$ cat config.mk
export PLATFORM = asap7
export DESIGN_NAME = complex_sub_pipe
export DESIGN_NICKNAME = d
export VERILOG_FILES = /design/src/rtl/complex_pkg.sv /design/src/rtl/sub_lane.sv /design/src/rtl/complex_sub_pipe.sv
export SDC_FILE = /design/constraint.sdc
export NUM_CORES = 1
export LEC_CHECK = 0
export CAP_MARGIN = 20
export CORE_ASPECT_RATIO = 1.75
export CORE_MARGIN = 0.5
export CORE_UTILIZATION = 30
export CORNER = WC
export CTS_CLUSTER_SIZE = 8
export DETAILED_ROUTE_END_ITERATION = 10
export DONT_BUFFER_PORTS = 1
export GPL_ROUTABILITY_DRIVEN = 0
export HOLD_SLACK_MARGIN = 8.0
export SLEW_MARGIN = 10
export SYNTH_ARGS = -nofsm -noshare
export SYNTH_HDL_FRONTEND = slang
export SYNTH_HIERARCHICAL = 1
export SYNTH_MINIMUM_KEEP_SIZE = 0
export SYNTH_SLANG_ARGS = --single-unit
$ cat constraint.sdc
# times in ps, capacitances in fF
create_clock -name clk -period 570 [get_ports clk]
set_clock_uncertainty 15 [all_clocks]
set_input_delay 0 -clock clk [delete_from_list [all_inputs] [get_ports clk]]
set_output_delay 0 -clock clk [all_outputs]
set_load 10 [all_outputs]
$ cat src/rtl/complex_pkg.sv
// Shared complex-lane types and helpers for the complex adder/subtractor datapath.
// Lane helpers take a sign-extended difference plus the lane width so any width up to LANE_MAXW works.
package complex_pkg;

  localparam int LANE_W    = 8;
  localparam int LANE_MAXW = 32;

  typedef logic signed [LANE_W-1:0] lane_t;
  typedef struct packed {
    lane_t re;
    lane_t im;
  } cplx_t;

  localparam lane_t LANE_MAX = lane_t'((2 ** (LANE_W - 1)) - 1);
  localparam lane_t LANE_MIN = lane_t'(-(2 ** (LANE_W - 1)));

  typedef logic [LANE_MAXW:0] wide_t;

  // A w-bit lane overflowed when the two top bits of its w+1-bit difference disagree.
  function automatic logic lane_ovf(input wide_t d, input logic [5:0] w);
    return d[w] != d[w - 6'd1];
  endfunction

  function automatic logic [LANE_MAXW-1:0] lane_sat(input wide_t d, input logic [5:0] w,
                                                    input bit sat);
    logic [LANE_MAXW-1:0] ones;
    ones = '1;
    if (sat && lane_ovf(d, w)) begin
      return d[w] ? (ones << (w - 6'd1)) : ~(ones << (w - 6'd1));
    end
    return d[LANE_MAXW-1:0];
  endfunction

endpackage

$ cat src/rtl/sub_lane.sv
// One lane of the complex subtractor: S1 holds the W+1-bit difference,
// S2 holds the saturated or wrapped W-bit result and its overflow flag.
module sub_lane
  import complex_pkg::*;
#(
  parameter int W        = 8,
  parameter bit SATURATE = 1'b1
) (
  input  logic         clk,
  input  logic         rst,
  input  logic         en1,
  input  logic         en2,
  input  logic [W-1:0] a,
  input  logic [W-1:0] b,
  output logic [W-1:0] c,
  output logic         ovf
);

  logic [W:0]   diff;
  wide_t        diff_ext;
  logic [W-1:0] res;

  assign diff_ext = {{(LANE_MAXW - W){diff[W]}}, diff};
  assign res      = W'(lane_sat(diff_ext, 6'(W), SATURATE));

  always_ff @(posedge clk or posedge rst) begin
    if (rst) begin
      diff <= '0;
      c    <= '0;
      ovf  <= 1'b0;
    end else begin
      if (en1) begin
        diff <= {a[W-1], a} - {b[W-1], b};
      end
      if (en2) begin
        c   <= res;
        ovf <= lane_ovf(diff_ext, 6'(W));
      end
    end
  end

endmodule

$ cat src/rtl/complex_sub_pipe.sv
// Two-stage pipelined complex subtractor c = a - b with valid/ready backpressure.
// Both lanes share one handshake controller so real and imag always move together.
module complex_sub_pipe
  import complex_pkg::*;
#(
  parameter int BITS     = 16,
  parameter bit SATURATE = 1'b1
) (
  input  logic            clk,
  input  logic            rst,
  input  logic            in_valid,
  output logic            in_ready,
  input  logic [BITS-1:0] a,
  input  logic [BITS-1:0] b,
  output logic            out_valid,
  input  logic            out_ready,
  output logic [BITS-1:0] c,
  output logic [1:0]      out_ovf
);

  localparam int W = BITS / 2;

  logic v1, v2;
  logic adv1, adv2;
  logic en1, en2;

  // A stage may advance when it is empty or the stage after it is advancing.
  assign adv2      = !v2 || out_ready;
  assign adv1      = !v1 || adv2;
  assign in_ready  = adv1;
  assign en1       = adv1 && in_valid;
  assign en2       = adv2 && v1;
  assign out_valid = v2;

  always_ff @(posedge clk or posedge rst) begin
    if (rst) begin
      v1 <= 1'b0;
      v2 <= 1'b0;
    end else begin
      if (adv1) v1 <= in_valid;
      if (adv2) v2 <= v1;
    end
  end

  sub_lane #(.W(W), .SATURATE(SATURATE)) u_re (
    .clk (clk),
    .rst (rst),
    .en1 (en1),
    .en2 (en2),
    .a   (a[BITS-1:W]),
    .b   (b[BITS-1:W]),
    .c   (c[BITS-1:W]),
    .ovf (out_ovf[1])
  );

  sub_lane #(.W(W), .SATURATE(SATURATE)) u_im (
    .clk (clk),
    .rst (rst),
    .en1 (en1),
    .en2 (en2),
    .a   (a[W-1:0]),
    .b   (b[W-1:0]),
    .c   (c[W-1:0]),
    .ovf (out_ovf[0])
  );

endmodule
==> impl_metrics.ini, run 1 <==
[critical_path]
cp_num_buf_inv = 4
critPathLaunchType = flip-flop
criticalPathCategory = reg2reg
rrSetupSlack_ps = 47
slowest_delay_ps = 114
path_cells = OR3x1 > AND2x4 > INVx1 > NOR2x1 > BUFx2 > AOI221x1 > BUFx2 > BUFx2
crit_fanout = 14
cp_top_family = buffers and inverters
crit_top_cell = BUFx2
cp_slowest_cell = DFFASRHQNx1
crit_path_end_kind = flip-flop
worst_ep_required_time_ps = 608
critPathArrivalTime_ps = 562

[floorplan]
core.rowCount = 54
chipWidth_microns = 9.43
core_area_sq_um = 122
die_height_microns = 15.7
dieArea_sq_um = 148
io_pins = 56
initial_core_util_pct = 30.5

[clocking]
cts_setup_buffers = 0
cts_tree = built
clk_pin_slew_ps = 31
cts_made_buffers = 5
clock-sinks = 38
clockBufferDepth = 2
cts-root-buf = BUFx4
cts_max_level = 2
clk_latency_ps = 78

[timing]
tightest_slew_ps = 232
setup_tns_ps = 0
finalSetupViolCount = 0
final.min_clock_period_ps = 523
fmax_mhz = 1910
rsz0062_at_grt = no
slew_headroom_pct = 27.6
hold_violations = 0
final_max_slew_viol_count = 0
timing.final.crit_share_pct = 91.8

[synthesis]
synthAdderAreaFrac_pct = 9.23
synth_cell_types = 29
yosysSeqAreaShare_pct = 38.7
ys_async_sr_fraction_pct = 100
syn_area_sq_um = 37.3
ys_warn_count = 34
synthSimpleGateAreaFrac_pct = 14.8
synth_comb_area_leader = compound AO/OA/AOI/OAI gates
syn-instance-count = 265
avgSynthCellArea_sq_um = 0.141
synth_compound_area_share_pct = 19.2
ys_seq_elements = 38
ys.flop_type = DFFASRHQNx1
yosys.area_share.xor_xnor_pct = 8.61

[power_and_ir_drop]
power-per-cell-area_nw_per_um2 = 5100
ir_drop_mv = 1.07
power_mw = 0.246
p_leak_nw = 404

[detailed_routing]
routed_wl_microns = 642
firstDrtPassIters = 4
wl_per_cell_microns = 1.30
ant_nets = 0
vias = 2566
drtIter0Drc = 24
drcViolationCount = 0
vias_per_cell = 5.18

[placed_design]
dp_hpwl_microns = 491
io_buffers = 0

[run_status]
status = complete, no violations

[final_layout]
area_delta_synth_final_pct = 29.4
drive_gt1_share_pct = 51.9
fin_util_pct = 39.5
n_antenna_cell = 0
layout.nets = 427

[global_route]
grt_pass1_wl_mm = 1.11
gr-total-overflow = 0
track_usage_pct = 5.79
grt_pass1_vias = 2621
grt_max_degree = 37

[run]
max_cap_violations = 0

[hold_path]
hp-class = in2reg
-- final timing paths --
path / cells after the start / endpoint / start
min in group asynchronous: 4 / u_im/diff[3] / rst
hold / removal: 4 / u_im/diff[6] / a[4]
setup reg to reg: 8 / u_re/diff[6] / out_valid
setup / recovery: 8 / u_re/diff[6] / out_valid
max in group asynchronous: 4 / u_im/ovf / rst
hold reg to reg: 2 / u_im/diff[4] / u_im/diff[4]
-- synthesized netlist by cell type (3+ instances only) --
cell         instances  share of area, %
XNOR2x2             12               5.2
MAJx2               20               7.0
OA211x2              4               1.3
INVx1               38               4.5
OR3x1                3              0.70
INVx2               10               1.6
OR2x2                4              0.94
NAND2x1             36               8.5
FAx1                 4               2.2
XOR2x2               8               3.4
AOI221x1             4               2.2
BUFx2               10               2.0
TIEHIx1              3              0.35
NOR2x1               8               1.9
AND2x2               4              0.94
DFFASRHQNx1         38                39
OAI21x1              3              0.94
BUFx6f               3               1.2
AO22x1               6               2.1
OA21x2              31               8.5
-- layout by cell type, fill, tap and decap left out, types with 10 or more instances in the layout --
cell,n
BUFx2,95
DFFASRHQNx1,38
INVx1,38
INVx2,10
MAJx2,20
NAND2x1,36
OA21x2,31
TIEHIx1,38
XNOR2x2,12
-- power breakdown --
| group | switching, mW | leakage (nW) | internal [mW] |
|---|---|---|---|
| sequential | 0.00952 | 101 | 0.0799 |
| clock | 0.0175 | 10.1 | 0.0150 |
| combinational | 0.0729 | 293 | 0.0506 |
-- kinds of logic after synthesis --
logic type | after synthesis
buffers and inverters | 61
flip-flops | 38
other | 3
XOR/XNOR | 20
adder cells (fa/ha/maj) | 24
AO/OA/AOI/OAI | 58
AND/OR/NAND/NOR | 61
-- cell type report --
class,instances,area (sq um)
clock buffer,7,0.656
inverter,48,2.25
multi-input combinational,163,19.3
fill,647,73.8
timing repair buffer,93,6.78
sequential,38,14.4
tap,108,3.15
tie,38,1.66
-- worst min-delay path: cells and delay by family --
kind,cells,cell delay (ps)
compound gates,2,57
simple gates,1,46
buf+inv,1,29
-- state kept, by name, indices dropped and copies added, names as in the netlist --
name	flops
out_valid	1
u_im/c	8
u_im/diff	9
u_im/ovf	1
u_re/c	8
u_re/diff	9
u_re/ovf	1
v1	1
-- through the flow --
stage	cells	hold WS (ps)	worst slack, ps	cell area, sq um
floorplan	300	-34.2	109	38.8
global placement	397	-33.2	139	40.9
detailed placement	397	-32.8	127	40.9
CTS	495	8.19	50.3	48.2
global route	495	10.4	27.5	48.2
finish	495	13.1	46.6	48.2
-- routing by layer --
layer  up-vias  GRT usage, %  part of all wire (%)  wire length, microns
M6           0             0                     0                     0
M4          38          1.59                   6.4                    41
M2        1392          10.5                    34                   221
M7           -             0                     0                     0
M3          88          13.3                    54                   347
M1        1048             -                     -                     -
M5           0          2.47                   5.0                    32
-- what timing repair did --
| item | in CTS | in global routing |
|---|---|---|
| hold endpoints to repair | 58 | 0 |
| gates resized for setup | 0 | 0 |
| hold buffers | 91 | 0 |
Note: power is estimated with default switching activity, not from simulation.
==> run 2: changes to the inputs <==
--- a/config.mk
+++ b/config.mk
@@ -14,6 +14,7 @@
 export DETAILED_ROUTE_END_ITERATION = 10
 export DONT_BUFFER_PORTS = 1
 export GPL_ROUTABILITY_DRIVEN = 0
+export GPL_TIMING_DRIVEN = 0
 export HOLD_SLACK_MARGIN = 8.0
 export SLEW_MARGIN = 10
 export SYNTH_ARGS = -nofsm -noshare
==> run 2 against run 1 <==
  * Fmax shrank 0.91%
  * Largest cell class unchanged
  * Via count down 0.58%
  * Worst setup slack lost 4.8 ps
  * Critical path depth grew 1
  * Register-to-register slack worse by 5 ps
  * Sequential cell count did not move
  * Hold slack got worse by 1.6 ps
  * First-iteration DRC count up 130%
  * Critical endpoint unchanged
  * Total power is 0.87% higher
==> impl_metrics.ini, run 2 (same netlist as run 1, synthesis figures left out) <==
[timing]
final_max_slew_viol_count = 0
finalSetupViolCount = 0
rsz0062_at_grt = no
tightest_slew_ps = 228
fmax_mhz = 1890
final.min_clock_period_ps = 528
hold_violations = 0
slew_headroom_pct = 28.6
setup_tns_ps = 0
timing.final.crit_share_pct = 92.7

[clocking]
cts_max_level = 2
cts_resized = 0
cts_made_buffers = 5
clk_latency_ps = 78
clk_pin_slew_ps = 30
cts_setup_buffers = 0
clockBufferDepth = 2
cts-root-buf = BUFx4
cts_tree = built
clock-sinks = 38

[critical_path]
worst_ep_required_time_ps = 629
startpoint = out_valid
criticalPathCategory = reg2reg
critPathLaunchType = flip-flop
critical_path.endpoint = u_re/diff[6]
crit_fanout = 10
rrSetupSlack_ps = 42
reg2reg_to = u_re/diff[6]
r2r_start = out_valid
r2r_cells = 9
critPathArrivalTime_ps = 587
crit_path_end_kind = flip-flop

[floorplan]
core_area_sq_um = 122
initial_core_util_pct = 30.5
chipWidth_microns = 9.43
dieArea_sq_um = 148
die_height_microns = 15.7
core.rowCount = 54
io_pins = 56

[global_route]
track_usage_pct = 5.36
grt_pass1_vias = 2545
grt_max_degree = 19
gr-total-overflow = 0
grt_pass1_wl_mm = 1.05

[placed_design]
dp_hpwl_microns = 479
dpl_cell_area_sq_um = 41.9
io_buffers = 0

[detailed_routing]
routed_wl_microns = 610
vias_per_cell = 5.09
drcViolationCount = 0
drtIter0Drc = 55
vias = 2551
firstDrtPassIters = 2
wl_per_cell_microns = 1.22
drt-m2-wl_microns = 211
ant_nets = 0
m4WireLength_microns = 38
route.m3.wl_microns = 331

[power_and_ir_drop]
power-per-cell-area_nw_per_um2 = 5070
p_leak_nw = 416
ir_drop_mv = 1.04

[final_layout]
fin_area_sq_um = 48.9
most-common-layout-cells = 98 x BUFx2, 38 x INVx1, 38 x DFFASRHQNx1, 38 x TIEHIx1, 36 x NAND2x1
area_delta_synth_final_pct = 31.1
layout_commonest_cell = BUFx2
reg_top3 = u_im/diff: 9 flops, u_re/diff: 9 flops
n_antenna_cell = 0
layout.nets = 433
drive_gt1_share_pct = 52.7

[run]
max_cap_violations = 0

[run_status]
status = complete, no violations

[hold_path]
hp-class = in2reg
## run 2: cell count changes in the layout (fill, tap and decap cells not counted)
cell	before	now
BUFx2	95	98
BUFx6f	0	3
## run 2: power breakdown
group	internal, mW	switching, mW
Clock	0.0150	0.0175
Combinational	0.0528	0.0750
Sequential	0.0799	0.00728
## run 2: how the worst min path moves through the flow
stage / from / endpoint / slack (ps) / cells past startpoint
6_report: b[8] / u_re/diff[1] / 11 / 6
4_1_cts: b[8] / u_re/diff[1] / 8 / 6
2_1_floorplan: rst / out_valid / -34 / 1
3_5_place_dp: rst / out_valid / -33 / 1
3_3_place_gp: rst / out_valid / -33 / 1
5_1_grt: b[11] / u_re/diff[3] / 9 / 4
## run 2: final cells by class
class	count	area (sq um)
plain buffers	13	1.17
clock buffers	7	0.656
fillers	662	73.2
inverters	48	2.25
multi-input cells	163	19.3
flip-flops and latches	38	14.4
well taps	108	3.15
tie cells	38	1.66
repair buffers	86	6.27
## run 2: timing repair
| item | in CTS | in global routing |
|---|---|---|
| hold endpoints to repair | 74 | 0 |
| setup endpoints to repair | 0 | 0 |
| hold buffers | 86 | 0 |
## run 2: metal layers
metal  GRT usage, %  share of wire, %  vias up
M5             2.24               4.4        2
M3             12.0                54       88
M4             1.39               6.2       31
M6                0                 0        2
M2             10.1                35     1368
M1                -                 -     1060
M7                0                 0        -
## run 2: through the flow
step           setup slack, ps  power [mW]  std cells  hold slack, ps  util [%]
2_1_floorplan              109       0.195        300           -34.2         -
3_3_place_gp              80.8       0.201        408           -33.3      34.4
3_5_place_dp              78.6       0.202        408           -32.6      34.4
4_1_cts                   40.1       0.250        501            8.05      40.0
5_1_grt                   21.3       0.257        501            9.04      40.0
6_report                  41.7       0.248        501            11.5      40.0
## run 2: critical path, stage by stage, from the launching register on
cell	delay [ps]
DFFASRHQNx1	115
OR3x1	59
BUFx6f	40
AND2x4	34
BUFx2	42
INVx1	44
BUFx2	67
AOI221x1	39
BUFx2	38
BUFx2	27
==> run 3: changes to the inputs <==
--- a/config.mk
+++ b/config.mk
@@ -5,14 +5,13 @@
 export SDC_FILE = /design/constraint.sdc
 export NUM_CORES = 1
 export LEC_CHECK = 0
-export CAP_MARGIN = 20
+export BUFFER_PORTS_ARGS = -buffer_cell BUFx4_ASAP7_75t_R
 export CORE_ASPECT_RATIO = 1.75
 export CORE_MARGIN = 0.5
 export CORE_UTILIZATION = 30
 export CORNER = WC
 export CTS_CLUSTER_SIZE = 8
 export DETAILED_ROUTE_END_ITERATION = 10
-export DONT_BUFFER_PORTS = 1
 export GPL_ROUTABILITY_DRIVEN = 0
 export GPL_TIMING_DRIVEN = 0
 export HOLD_SLACK_MARGIN = 8.0
==> run 3 against run 2 <==
  * Register-to-register slack better by 25 ps
  * Global-route usage hardly changed
  * Combinational power increased by 10%
==> impl_metrics.ini, run 3 (same netlist as run 1, synthesis figures left out) <==
[clocking]
clk_pin_slew_ps = 30
cts_made_buffers = 5
cts_tree = built
cts-root-buf = BUFx4
cts_max_level = 2
clock-sinks = 38
clk_latency_ps = 78
clockBufferDepth = 2
cts_setup_buffers = 0

[global_route]
gr-total-overflow = 0
grt_pass1_vias = 2601
grt_pass1_wl_mm = 1.04
track_usage_pct = 5.33
grt_max_degree = 19

[floorplan]
io_pins = 56
die_height_microns = 15.7
core.rowCount = 54
core_area_sq_um = 122
initial_core_util_pct = 30.5
chipWidth_microns = 9.43
dieArea_sq_um = 148

[timing]
rsz0062_at_grt = no
tightest_slew_ps = 231
setup_tns_ps = 0
hold_violations = 0
final.min_clock_period_ps = 504
fmax_mhz = 1990
final_max_slew_viol_count = 0
slew_headroom_pct = 27.8
finalSetupViolCount = 0
timing.final.crit_share_pct = 88.3

[critical_path]
crit_fanout = 10
path_cells = OR3x1 > BUFx6f > AND2x4 > BUFx2 > INVx1 > BUFx2 > OA21x2 > BUFx2
r2r_cells = 8
criticalPathCategory = reg2reg
worst_ep_required_time_ps = 605
crit_top_cell = BUFx2
critPathArrivalTime_ps = 539
slowest_delay_ps = 114
critPathLaunchType = flip-flop
crit_path_end_kind = flip-flop
cp_slowest_cell = DFFASRHQNx1

[run_status]
status = complete, no violations

[final_layout]
layout.nets = 443
drive_gt1_share_pct = 53.8
regArea_sq_um = 14.4
layout_commonest_cell = BUFx4
reg_top3 = u_im/diff: 9 flops, u_re/diff: 9 flops
most-common-layout-cells = 60 x BUFx4, 53 x BUFx2, 38 x INVx1, 38 x DFFASRHQNx1, 38 x TIEHIx1
area_delta_synth_final_pct = 37.4
n_antenna_cell = 0
nFillCells = 660
multi_input_area_sq_um = 19.3

[detailed_routing]
wl_per_cell_microns = 1.16
routed_wl_microns = 595
ant_nets = 0
firstDrtPassIters = 4
drtIter0Drc = 25
drcViolationCount = 0
vias = 2559
vias_per_cell = 5.01

[power_and_ir_drop]
ir_drop_mv = 1.21
power_frac_comb_pct = 54.0
power_frac_clock_pct = 12.5
p_seq_share_pct = 33.4
p_int_mw = 0.159
switching_share_pct = 39.0
power-per-cell-area_nw_per_um2 = 5100
p_leak_nw = 461
power_mw = 0.261
power.switching_mw = 0.102

[run]
max_cap_violations = 0

[hold_path]
hp-class = in2reg
hold_depth = 4

[placed_design]
io_buffers = 55
dp_hpwl_microns = 500
## run 3: cell count changes in the layout (fill, tap and decap cells not counted)
cell,change
BUFx4,+55
BUFx2,-45
## run 3: critical path, delay by kind of cell (launching register included)
kind / cells / cell delay (ps)
simple gates: 2 / 87
flops: 1 / 114
compound gates: 1 / 45
buf+inv: 5 / 212
## run 3: metrics by stage
| step | std cells | setup slack (ps) | cell area (sq um) | utilization (%) | hold slack [ps] |
|---|---|---|---|---|---|
| after floorplan | 300 | 109 | 38.8 | - | -34.2 |
| after global placement | 463 | 97.3 | 47.6 | 39.0 | 8.19 |
| after detailed placement | 463 | 92.9 | 47.6 | 39.0 | 8.08 |
| after CTS | 511 | 63.6 | 51.2 | 42.0 | 8.67 |
| after global routing | 511 | 47.9 | 51.2 | 42.0 | 8.32 |
| final | 511 | 66.4 | 51.2 | 42.0 | 11.5 |
## run 3: timing repair
action,CTS,global route
gates resized for setup,0,0
endpoints found under the hold margin,52,0
hold buffers,41,0
## run 3: path summary, 6_finish.rpt
check	from	end	slack [ps]
worst max-delay path	out_valid	u_re/diff[0]	66
worst min-delay path	a[0]	u_im/diff[0]	12
worst max register to register	out_valid	u_re/diff[0]	66
worst min register to register	u_re/c[7]	u_re/c[7]	89
max in group asynchronous	rst	u_re/c[1]	431
min in group asynchronous	rst	v1	25
## run 3: layout make-up
type,instances,area share (%)
well taps,108,6.15
clock buffers,7,1.28
plain buffers,13,2.28
inverters,48,4.38
tie cells,38,3.25
flip-flops and latches,38,28.1
repair buffers,96,16.8
multi-input cells,163,37.7
## run 3: per-layer routing
metal	vias up	global-route usage, %	wire length (microns)
M3	68	12.2	326
M7	-	0	0
M5	0	2.44	28
M6	0	0	0
M4	35	1.25	24
M1	1080	-	-
M2	1376	9.72	215
## run 3: power by group through the flow
stage / clock [mW] / combinational (mW) / sequential (mW)
after global placement: 0 / 0.136 / 0.0888
after CTS: 0.0339 / 0.142 / 0.0875
final: 0.0327 / 0.141 / 0.0873
after detailed placement: 0 / 0.136 / 0.0890
after global routing: 0.0356 / 0.147 / 0.0882
after floorplan: 0 / 0.107 / 0.0880
